## src/rtl/mux4x32_reg.sv

```systemverilog
// mux4x32_reg: registered 4-to-1 word selector.
//
// Picks one of four WIDTH-bit words by a 2-bit select and presents it on a
// registered output, giving a clean, glitch-free result one clock after the
// inputs are sampled. Nothing combinational reaches y.
//
// Ports:
//   clk     - rising-edge clock
//   rst_n   - asynchronous active-low reset (clears y, y_valid, y_par)
//   a0..a3  - data words, chosen by s = 00..11
//   s       - select
//   en      - capture enable; output registers load only when en = 1
//   y       - registered selected word (bit-exact copy)
//   y_valid - high once y holds a word captured since reset
//   y_par   - (MUX4X32_PARITY_EN only) XOR reduction of the captured word
//
// Build option:
//   MUX4X32_PARITY_EN - adds the y_par output, registered alongside y.

module mux4x32_reg #(
  parameter int WIDTH = 32
) (
  input  logic             clk,
  input  logic             rst_n,
  input  logic [WIDTH-1:0] a0,
  input  logic [WIDTH-1:0] a1,
  input  logic [WIDTH-1:0] a2,
  input  logic [WIDTH-1:0] a3,
  input  logic [1:0]       s,
`ifdef MUX4X32_PARITY_EN
  output logic             y_par,
`endif
  input  logic             en,
  output logic [WIDTH-1:0] y,
  output logic             y_valid
);

  // Gather the words so the 2-bit select indexes them directly; all four
  // codes map to a word, so there is no default arm to fall into.
  logic [3:0][WIDTH-1:0] a_vec;
  logic [WIDTH-1:0]      sel;

  always_comb begin
    a_vec = {a3, a2, a1, a0};
    sel   = a_vec[s];
  end

  always_ff @(posedge clk or negedge rst_n) begin
    if (!rst_n) begin
      y       <= '0;
      y_valid <= 1'b0;
    end else if (en) begin
      y       <= sel;
      y_valid <= 1'b1;
    end
  end

`ifdef MUX4X32_PARITY_EN
  // Even parity of the word being captured, so y_par always describes y.
  always_ff @(posedge clk or negedge rst_n) begin
    if (!rst_n)  y_par <= 1'b0;
    else if (en) y_par <= ^sel;
  end
`endif

endmodule

```

## config.mk

```make
export PLATFORM = ihp-sg13g2
export DESIGN_NAME = mux4x32_reg
export DESIGN_NICKNAME = d
export VERILOG_FILES = /design/src/rtl/mux4x32_reg.sv
export SDC_FILE = /design/constraint.sdc
export NUM_CORES = 1
export LEC_CHECK = 0
export BUFFER_PORTS_ARGS = -buffer_cell sg13g2_buf_2
export CORE_UTILIZATION = 49
export DETAILED_ROUTE_END_ITERATION = 10
export PLACE_DENSITY_LB_ADDON = 0.25
export SYNTH_ARGS = -nofsm -noshare
export SYNTH_HDL_FRONTEND = slang
export SYNTH_SLANG_ARGS = --single-unit
```

## constraint.sdc

```tcl
create_clock -name clk -period 2.1 [get_ports clk]
set_clock_uncertainty 0.1 [all_clocks]
set_input_delay 0.21 -clock clk [delete_from_list [all_inputs] [get_ports clk]]
set_output_delay 0.21 -clock clk [all_outputs]
set_load 0.02 [all_outputs]
```

==> After elaboration in Yosys (flattened, before gate mapping) <==
Cells that the tools add are included.
{ "totals": {"ram_bits": 0, "mem_bits_ro": 0, "register_bits": 33, "mem_count": 0, "input_bits": 133, "latch_bits": 0, "output_inout_bits": 33, "elab_cells": 5} }
{ "op_classes": {"n_reduce_logical": 0, "n_mux": 2, "n_mul": 0, "n_eq_ne": 0, "n_div": 0, "order_cmp": 1, "add_sub_neg": 0, "shift": 0, "bitwise_logic": 0} }
{ "ops": {"columns": ["cell", "count"], "rows": [
  ["binary-select mux 32 bit (select 2 bit)", 1],
  ["two-way mux 32 bit", 1],
  ["less-than comparator 2 x 3 -> 1 bit (second input constant)", 1]
]} }

==> Longest topological paths before layout <==
Gate-level depths: netlist of the first run.
{ "depth": {"word_depth": 2, "depth_mapped": 6, "ltp_nobuf": 3} }

==> Least setup slack after synthesis of the first run <==
Ideal clock, no wire load.
{ "synth_timing": {"path_kind": "in2reg", "from": "input port en", "to": "register y[29]", "t_required_ps": 1870, "arrival_time_ps": 644, "setup_ps": 130, "setup_slack_ps": 1225, "n_path_buf": 2, "cell_stages": 5, "cell_sequence": "buf_8 nor2b_2 buf_8 a22oi_1 o21ai_1"} }
{ "synth_lines": {"columns": ["item", "line_no", "rtl"], "rows": [
  ["start, declared", "33", "input logic en,"],
  ["end signal, assigned", "53", "y <= sel;"],
  ["end, declared", "34", "output logic [WIDTH-1:0] y,"]
]} }

==> Worst setup path in the final report of the first run <==
{ "layout_timing": {"from": "input port s[0]", "to": "register y[13]"} }
{ "layout_via": {"elab_chain_cells": 2} }
{ "layout_rtl": {"columns": ["item", "line_no", "rtl"], "rows": [
  ["start, declared", "29", "input logic [1:0] s,"],
  ["binary-select mux 32 bit (select 2 bit)", "45", "sel = a_vec[s];"],
  ["two-way mux 32 bit (not written as such)", "45", null]
]} }
Every way passes these cells. The select of a mux whose other input is x is not followed.
A chain may end at the register's enable or synchronous reset.

==> reports/results.tsv, run 1 <==
stage	metric	value	unit
run_status	status	complete, no violations	
clock_tree	CTS tree	done	
routing	Metal4 Routed Length	270	um
synthesis	synthesized area	4166	sq um
sta	max-fanout violation count	0	
global_routing	vias in the first global route	2431	
pwr	Gate power share	22.4	%
clock_tree	CTS max path bufs	2	
worst_setup_path	Crit-path slowest cell	buf_1	
global_routing	GRT overflow	0	
clock_tree	Num Clock Sinks	33	
worst_setup_path	Worst Path Buf+Inv	3	
sta	minimum clock period	1.171	ns
clock_tree	PostCTS Resize Cnt	0	
pwr	Int Pwr	1.289	mW
pwr	Max VDD drop	2967	uV
placed_design	Port Buf Inserts	165	
synthesis	synthesized area per cell	19.47	sq um
global_routing	initial antenna violation count	0	
pwr	register share of total power	58.0	%
global_routing	GRT Util Overall	9.306	%
cells_and_area	Nets	537	
routing	WL per Instance	26.85	um
sta	# setup viols final	0	
routing	drt first pass iters	4	
pwr	Pwr Density	297.2	nW/um^2
clock_tree	CTS H-tree lvls	3	
worst_setup_path	Crit path arrival time	1.17	ns
synthesis	Synth Instances	214	
clock_tree	Root Driver	buf_4	
clock_tree	Post-CTS Setup Bufs	0	
synthesis	register area share after synthesis	38.82	%
flow_run	Max Cap Viol	0	
die	Well Taps	0	
synthesis	synth cell count leaders	mux2_1, dfrbpq_1, a22oi_1, inv_1, o21ai_1	
synthesis	Top FF cell, synth	dfrbpq_1	
die	die height	127.2	um
worst_setup_path	CP Capture Type	flip-flop	
sta	fin. max-slew vios	0	
synthesis	Synthesized Nets	347	
routing	initial DRC count	121	
sta	period utilization	55.77	%
sta	f_max	853.8	MHz
cells_and_area	Antenna diodes	0	
die	core region area	8317	sq um
worst_setup_path	Req. time, crit path	2.10	ns
sta	setup TNS	0	ns
sta	unrepaired setup endpoints after global routing	false	
pwr	LEAKAGE	212.5	nW
cells_and_area	multi-input logic area	1834	sq um
placed_design	HPWL after DPL	9.382	mm
die	die area	16180	sq um
placed_design	pre-CTS setup slack	0.7023	ns
clock_tree	Worst-Skew Late Latency	0.22	ns
routing	Detailed Route WL	10.98	mm
clock_tree	CTS hold repair buffers	0	
sta	final worst slack	0.9288	ns
pwr	Switch Pwr	352.2	uW
pwr	Clk pwr share	19.6	%
sta	Final Hold Vio Count	0	
pwr	Sw Share	21.46	%
cells_and_area	fillers	433	
synthesis	Warnings, synthesis	1	
routing	Metal3 wire len	4.796	mm
cells_and_area	share of cells above drive strength 1	43.28	%
worst_setup_path	worst-path maximum fanout	8	
worst_setup_path	startpoint class of the critical path	input pin	
cells_and_area	P&R area growth vs syn	32.58	%
routing	# DRC	0	
cells_and_area	register area	1617	sq um
synthesis	top-count cell post-synth	mux2_1	
placed_design	Placer Congestion	0.5897	
die	starting density of the core	50.09	%
die	Row Count	24	
routing	vias	2185	
global_routing	largest net degree at the start of global routing	9	
die	die width	127.2	um
sta	Slew Limit Headroom	90.47	%
die	I/O pin count	166	
sta	measured slew at the worst slew-check pin	0.2391	ns
synthesis	Yosys cell types	13	
global_routing	first-pass GRT wire length	16.29	mm
synthesis	top cell type's share of synthesized area	38.82	%
worst_setup_path	cells along the critical path	buf_2 > buf_1 > buf_1 > mux2_1 > a22oi_1 > o21ai_1	
worst_setup_path	Max stage delay on crit path	0.26	ns
worst_setup_path	CP most frequent cell	buf_1	
worst_setup_path	CP delay by family, top	buffers and inverters	
clock_tree	cts bufs inserted	9	
routing	antenna viol nets, final	0	
min_path	Hold Path Class	input pin to flip-flop	
worst_setup_path	type of the worst setup path	input pin to flip-flop	
synthesis	synth top area cells	dfrbpq_1, mux2_1, a22oi_1	
synthesis	Synth area leader	dfrbpq_1	
clock_tree	Reg clk slew, reported paths	0.04	ns
synthesis	flops & latches, synth	33	
routing	DRT Metal2 WL	5.913	mm
routing	vias per cell	5.342	
[worst reg2reg max path: stages (launching register included)]
cell and delay [ns]:
dfrbpq_1 0.19, inv_1 0.05, o21ai_1 0.09
[registers in the layout (all words and copies together), names as in the netlist]
name / flops
y: 32
y_valid: 1
[power by group through the flow]
stage / Combinational (mW) / Sequential [mW] / Clock [mW]
final: 0.368 / 0.951 / 0.322
after global routing: 0.399 / 0.957 / 0.357
after CTS: 0.370 / 0.952 / 0.330
after global placement: 0.362 / 0.958 / 0
after floorplan: 0.183 / 1.00 / 0
after detailed placement: 0.369 / 0.959 / 0
[path summary, 6_finish.rpt]
kind                       startpoint     to  slack [ns]  depth (start not counted)
max                              s[0]  y[13]        0.93                          6
min                                en  y[29]        0.06                          2
max reg2reg                     y[13]  y[13]        1.54                          2
min reg2reg                     y[15]  y[15]        0.19                          2
max in group asynchronous       rst_n   y[4]        1.33                          3
min in group asynchronous       rst_n  y[23]        0.10                          1
[logic make-up after synthesis]
kind of cell / after synthesis / share of synthesized area (%)
buffers and inverters: 50 / 17.17
DFF: 33 / 38.82
muxes: 64 / 27.97
AOI/OAI and AO/OA: 64 / 15.31
and+or+nand+nor: 3 / 0.7406
[cell type report]
class / count / area share (%)
repair buffers: 197 / 31.31
flip-flops and latches: 33 / 29.27
clock buffers: 9 / 2.365
multi-input cells: 131 / 33.21
clock inverters: 7 / 0.6899
inverters: 32 / 3.154
[layout by cell type (no fill, tap or decap), drive strengths merged]
cell type  instances
buf              206
mux2              64
inv               39
dfrbpq            33
o21ai             32
a22oi             32
or2                1
and2               1
nor2b              1
[layer usage]
| layer | vias to the layer above | part of all wire, % | track usage (%) |
|---|---|---|---|
| Metal1 | 1171 | - | - |
| Metal5 | - | 0 | 0 |
| Metal3 | 46 | 44 | 14.53 |
| Metal4 | 0 | 2.5 | 0.3860 |
| Metal2 | 968 | 54 | 23.43 |
[stage by stage]
step / std cells / hold slack, ns / util [%] / area (sq um) / power (mW)
floorplan: 214 / 0.2070 / - / 4166 / 1.184
global placement: 393 / 0.1772 / 64.38 / 5354 / 1.320
detailed placement: 393 / 0.1804 / 64.38 / 5354 / 1.328
CTS: 409 / 0.05474 / 66.40 / 5523 / 1.652
global route: 409 / 0.05646 / 66.40 / 5523 / 1.713
finish: 409 / 0.06102 / 66.40 / 5523 / 1.642
(Power assumes the default switching activity.)
==> run 2: changes to the inputs <==
- CORE_UTILIZATION: 49 -> 45
- clock period: 2.1 -> 1.2 ns (I/O delays scaled with it)
==> reports/results.tsv, run 2 (synthesized netlist as in run 1, its figures left out) <==
stage	metric	value	unit	change
routing	WL per Instance	26.66	um	-0.71%
routing	Detailed Route WL	10.98	mm	about the same
pwr	total power	2.901	mW	+77%
pwr	Pwr Density	508.9	nW/um^2	+71%
cells_and_area	P&R area growth vs syn	36.85	%	
cells_and_area	Biggest register	y		
cells_and_area	final cell utilization of the core	63.16	%	-3.2 points
global_routing	initial antenna violation count	0		unchanged
clock_tree	Num Clock Sinks	33		unchanged
clock_tree	CTS max path bufs	2		unchanged
die	die width	131.2	um	+3.2%
sta	setup TNS	0	ns	unchanged
die	core region area	9027	sq um	+8.5%
cells_and_area	commonest cells after routing, fill and taps aside	buf_2, mux2_1, inv_1		
min_path	Hold Path Class	input pin to async pin		
sta	fin. max-slew vios	0		unchanged
die	die area	17220	sq um	+6.4%
placed_design	Placed Area	5499	sq um	+2.7%
sta	max-fanout violation count	0		unchanged
cells_and_area	leading cell type in the layout, fill and taps excluded	buf_2		
die	I/O pin count	166		unchanged
die	Well Taps	0		unchanged
worst_setup_path	cells along the critical path	buf_2 > and2_1 > buf_1 > a22oi_1 > o21ai_1		
clock_tree	CTS tree	done		
routing	# DRC	0		unchanged
cells_and_area	Top Registers	y: 32 flops, y_valid: 1 flops		
worst_setup_path	Req. time, crit path	1.19	ns	-0.91 ns
routing	vias per cell	5.257		-1.6%
die	starting density of the core	46.15	%	-3.9 points
sta	Final Hold Vio Count	0		unchanged
placed_design	Port Buf Inserts	165		unchanged
cells_and_area	Nets	540		+0.56%
global_routing	GRT Util Overall	8.751	%	-0.56 points
pwr	LEAKAGE	249.6	nW	+17%
cells_and_area	max reg flops	32		unchanged
routing	antenna viol nets, final	0		unchanged
clock_tree	cts bufs inserted	9		unchanged
die	Row Count	25		+4.2%
worst_setup_path	Worst Path Buf+Inv	2		-1
sta	# setup viols final	0		unchanged
sta	period utilization	70.00	%	
global_routing	first-pass GRT wire length	16.44	mm	+0.97%
global_routing	largest net degree at the start of global routing	9		unchanged
clock_tree	CTS hold repair buffers	2		+2
cells_and_area	share of cells above drive strength 1	45.63	%	+2.4 points
clock_tree	CTS H-tree lvls	3		unchanged
cells_and_area	post-layout instance area	5701	sq um	+3.2%
sta	minimum clock period	0.8399	ns	
routing	initial DRC count	121		unchanged
die	die height	131.2	um	+3.2%
placed_design	HPWL after DPL	9.388	mm	about the same
global_routing	vias in the first global route	2409		-0.90%
pwr	Max VDD drop	3885	uV	+31%
clock_tree	Post-CTS Setup Bufs	0		unchanged
cells_and_area	Antenna diodes	0		unchanged
clock_tree	Root Driver	buf_4		
worst_setup_path	type of the worst setup path	input pin to flip-flop		
worst_setup_path	worst-path maximum fanout	8		unchanged
worst_setup_path	CP Capture Type	flip-flop		
worst_setup_path	Crit path arrival time	0.83	ns	-0.34 ns
clock_tree	Reg clk slew, reported paths	0.04	ns	about the same
clock_tree	Worst-Skew Late Latency	0.22	ns	about the same
worst_setup_path	Crit-path slowest cell	buf_1		
sta	f_max	1191	MHz	
worst_setup_path	Max stage delay on crit path	0.22	ns	-0.04 ns
routing	vias	2166		-0.87%
sta	unrepaired setup endpoints after global routing	false		
placed_design	Placer Congestion	0.5738		-2.7%
flow_run	Max Cap Viol	0		unchanged
global_routing	GRT overflow	0		unchanged
worst_setup_path	startpoint class of the critical path	input pin		
clock_tree	PostCTS Resize Cnt	0		unchanged
sta	Slew Limit Headroom	91.44	%	+0.97 points
routing	drt first pass iters	4		unchanged
run_status	status	complete, no violations		
sta	measured slew at the worst slew-check pin	0.2147	ns	-0.02440 ns
worst_setup_path	CP delay by family, top	buffers and inverters		
-- run 2: power breakdown --
group,switching (mW),internal (mW)
registers,0.0403,1.63
logic,0.307,0.364
clock network,0.271,0.292
-- run 2: layout make-up --
class,instances,area (sq um)
Fill cell,479,3326
Timing Repair Buffer,200,1907
Multi-Input combinational cell,131,1834
Sequential cell,33,1617
Inverter,32,174.2
Clock buffer,9,130.6
Clock inverter,7,38.10
-- run 2: per-layer routing --
layer   track usage (%)  wire length [um]  part of all wire, %
Metal5                0                 0                    0
Metal3            13.46              4740                   43
Metal2            22.44              6006                   55
Metal4           0.3017               236                  2.1
-- run 2: worst paths after layout --
path                            cells after the start     to  start  slack (ns)
worst max-delay path                                5   y[2]     en        0.36
worst min-delay path                                1  y[26]  rst_n        0.04
worst max register to register                      2  y[30]  y[30]        0.64
worst min register to register                      2  y[13]  y[13]        0.19
max in group asynchronous                           2   y[1]  rst_n        0.67
min in group clk                                    4   y[8]  a1[8]        0.08
-- run 2: through the flow --
step,setup WS (ns),instances,hold WS (ns)
after floorplan,0.4154,214,0.1170
after global placement,0.1858,394,0.1789
after detailed placement,0.1065,394,0.1823
after CTS,0.3684,412,0.04159
after global routing,0.3173,412,0.02899
final,0.3601,412,0.03833
==> run 3: changes to the inputs <==
- clock period: 1.2 -> 0.8 ns (I/O delays scaled with it)
==> reports/results.tsv, run 3 (synthesized netlist as in run 1, its figures left out) <==
stage	metric	value	unit	change
cells_and_area	P&R area growth vs syn	43.82	%	
pwr	Gate power share	24.4	%	+1.3 points
routing	vias per cell	5.361		+2.0%
cells_and_area	Nets	552		+2.2%
routing	vias	2273		+4.9%
sta	# setup viols final	0		unchanged
cells_and_area	Antenna diodes	0		unchanged
worst_setup_path	Max stage delay on crit path	0.20	ns	-0.02 ns
pwr	LEAKAGE	235.8	nW	-5.5%
placed_design	Placed Area	5822	sq um	+5.9%
placed_design	Port Buf Inserts	165		unchanged
cells_and_area	fillers	480		+0.21%
global_routing	initial antenna violation count	0		unchanged
sta	f_max	1389	MHz	
global_routing	GRT Util Overall	8.880	%	+0.13 points
worst_setup_path	CP Capture Type	output port		
clock_tree	Root Driver	buf_4		
pwr	Switch Pwr	956.6	uW	+55%
cells_and_area	commonest cells after routing, fill and taps aside	buf_2, mux2_1, inv_1		
pwr	Max VDD drop	5201	uV	+34%
min_path	Hold Path Class	input pin to flip-flop		
worst_setup_path	worst-path maximum fanout	2		-6
die	starting density of the core	46.15	%	unchanged
sta	max-fanout violation count	0		unchanged
sta	Final Hold Vio Count	0		unchanged
global_routing	GRT Metal4 Usage	0.3291	%	+0.027 points
worst_setup_path	cells along the critical path	buf_2		
clock_tree	CTS max path bufs	2		unchanged
pwr	Clk pwr share	19.3	%	about the same
cells_and_area	leading cell type in the layout, fill and taps excluded	buf_2		
cells_and_area	register area	1617	sq um	unchanged
die	die height	131.2	um	unchanged
routing	DRT Metal2 WL	6.135	mm	+2.1%
clock_tree	CTS hold repair buffers	0		-2
clock_tree	CTS tree	done		
sta	hold slack	0.04504	ns	+0.006702 ns
clock_tree	Num Clock Sinks	33		unchanged
pwr	register share of total power	56.3	%	-1.2 points
routing	Detailed Route WL	11.23	mm	+2.3%
cells_and_area	share of cells above drive strength 1	47.41	%	+1.8 points
cells_and_area	Biggest register	y		
sta	period utilization	90.00	%	
sta	unrepaired setup endpoints after global routing	false		
clock_tree	PostCTS Resize Cnt	0		unchanged
clock_tree	cts bufs inserted	9		unchanged
global_routing	vias in the first global route	2522		+4.7%
die	I/O pin count	166		unchanged
global_routing	Metal3 usage	13.16	%	-0.31 points
pwr	Int Pwr	3.482	mW	+53%
sta	minimum clock period	0.7200	ns	
clock_tree	Post-CTS Setup Bufs	0		unchanged
cells_and_area	multi-input logic area	1834	sq um	unchanged
die	Row Count	25		unchanged
pwr	Sw Share	21.55	%	+0.24 points
placed_design	Placer Congestion	0.5899		+2.8%
global_routing	Top Usage Layer GRT	Metal2		
cells_and_area	final cell count without fillers	424		+2.9%
routing	antenna viol nets, final	0		unchanged
pwr	Pwr Density	740.9	nW/um^2	+46%
cells_and_area	Top Registers	y: 32 flops, y_valid: 1 flops		
clock_tree	Reg clk slew, reported paths	0.05	ns	about the same
flow_run	Max Cap Viol	0		unchanged
cells_and_area	post-layout instance area	5991	sq um	+5.1%
run_status	status	complete, no violations		
cells_and_area	max reg flops	32		unchanged
placed_design	Placed Cells	408		+3.6%
routing	initial DRC count	125		+3.3%
clock_tree	Worst-Skew Late Latency	0.22	ns	about the same
sta	Slew Limit Headroom	91.59	%	+0.15 points
worst_setup_path	Crit-path slowest cell	dfrbpq_1		
routing	Metal3 wire len	4.800	mm	+1.3%
global_routing	GRT overflow	0		unchanged
routing	drt first pass iters	4		unchanged
worst_setup_path	Crit path arrival time	0.54	ns	-0.29 ns
die	die area	17220	sq um	unchanged
die	core region area	9027	sq um	unchanged
sta	fin. max-slew vios	0		unchanged
worst_setup_path	startpoint class of the critical path	flip-flop		
die	die width	131.2	um	unchanged
global_routing	Metal2 GRT Util	23.42	%	+0.99 points
routing	WL per Instance	26.49	um	-0.62%
worst_setup_path	CP delay by family, top	flip-flops		
worst_setup_path	Worst Path Buf+Inv	1		-1
worst_setup_path	type of the worst setup path	flip-flop to output port		
global_routing	largest net degree at the start of global routing	9		unchanged
worst_setup_path	Req. time, crit path	0.62	ns	-0.57 ns
global_routing	first-pass GRT wire length	16.73	mm	+1.8%
clock_tree	CTS H-tree lvls	3		unchanged
routing	# DRC	0		unchanged
routing	Metal4 Routed Length	296	um	+25%
die	Well Taps	0		unchanged
placed_design	HPWL after DPL	9.611	mm	+2.4%
sta	measured slew at the worst slew-check pin	0.2108	ns	-0.003829 ns
run 3: power by group through the flow:
stage	Sequential, mW	Clock, mW	Combinational [mW]
floorplan	2.63	0	0.480
global placement	2.52	0	1.06
detailed placement	2.53	0	1.08
CTS	2.50	0.888	1.09
global route	2.52	0.967	1.16
finish	2.50	0.857	1.08
run 3: final timing paths:
check / startpoint / end / slack, ns / cells past startpoint
setup reg to reg: y[26] / y[26] / 0.23 / 2
max in group asynchronous: rst_n / y[19] / 0.32 / 2
hold / removal: a1[9] / y[9] / 0.05 / 4
hold reg to reg: y[17] / y[17] / 0.19 / 2
setup / recovery: y[26] / y[26] / 0.08 / 1
min in group asynchronous: rst_n / y[29] / 0.10 / 2
run 3: per-stage QoR:
stage	TNS [ns]	util [%]	power (mW)	setup slack (ns)
final	0	66.37	4.439	0.07997
after global routing	0	66.37	4.647	0.03451
after CTS	0	66.37	4.479	0.06562
after global placement	-2.476	64.50	3.582	-0.1043
after detailed placement	-3.348	64.50	3.610	-0.1454
after floorplan	0	-	3.109	0.05537
run 3: layout make-up:
class	count	share of cell area, %
repair buffers	212	36.67
multi-input cells	131	30.62
flip-flops and latches	33	26.98
inverters	32	2.907
clock buffers	9	2.180
clock inverters	7	0.6360
run 3: routing by layer:
| layer | part of all wire, % | vias to the layer above |
|---|---|---|
| Metal1 | - | 1208 |
| Metal2 | 55 | 1009 |
| Metal3 | 43 | 54 |
| Metal4 | 2.6 | 2 |
| Metal5 | 0 | - |
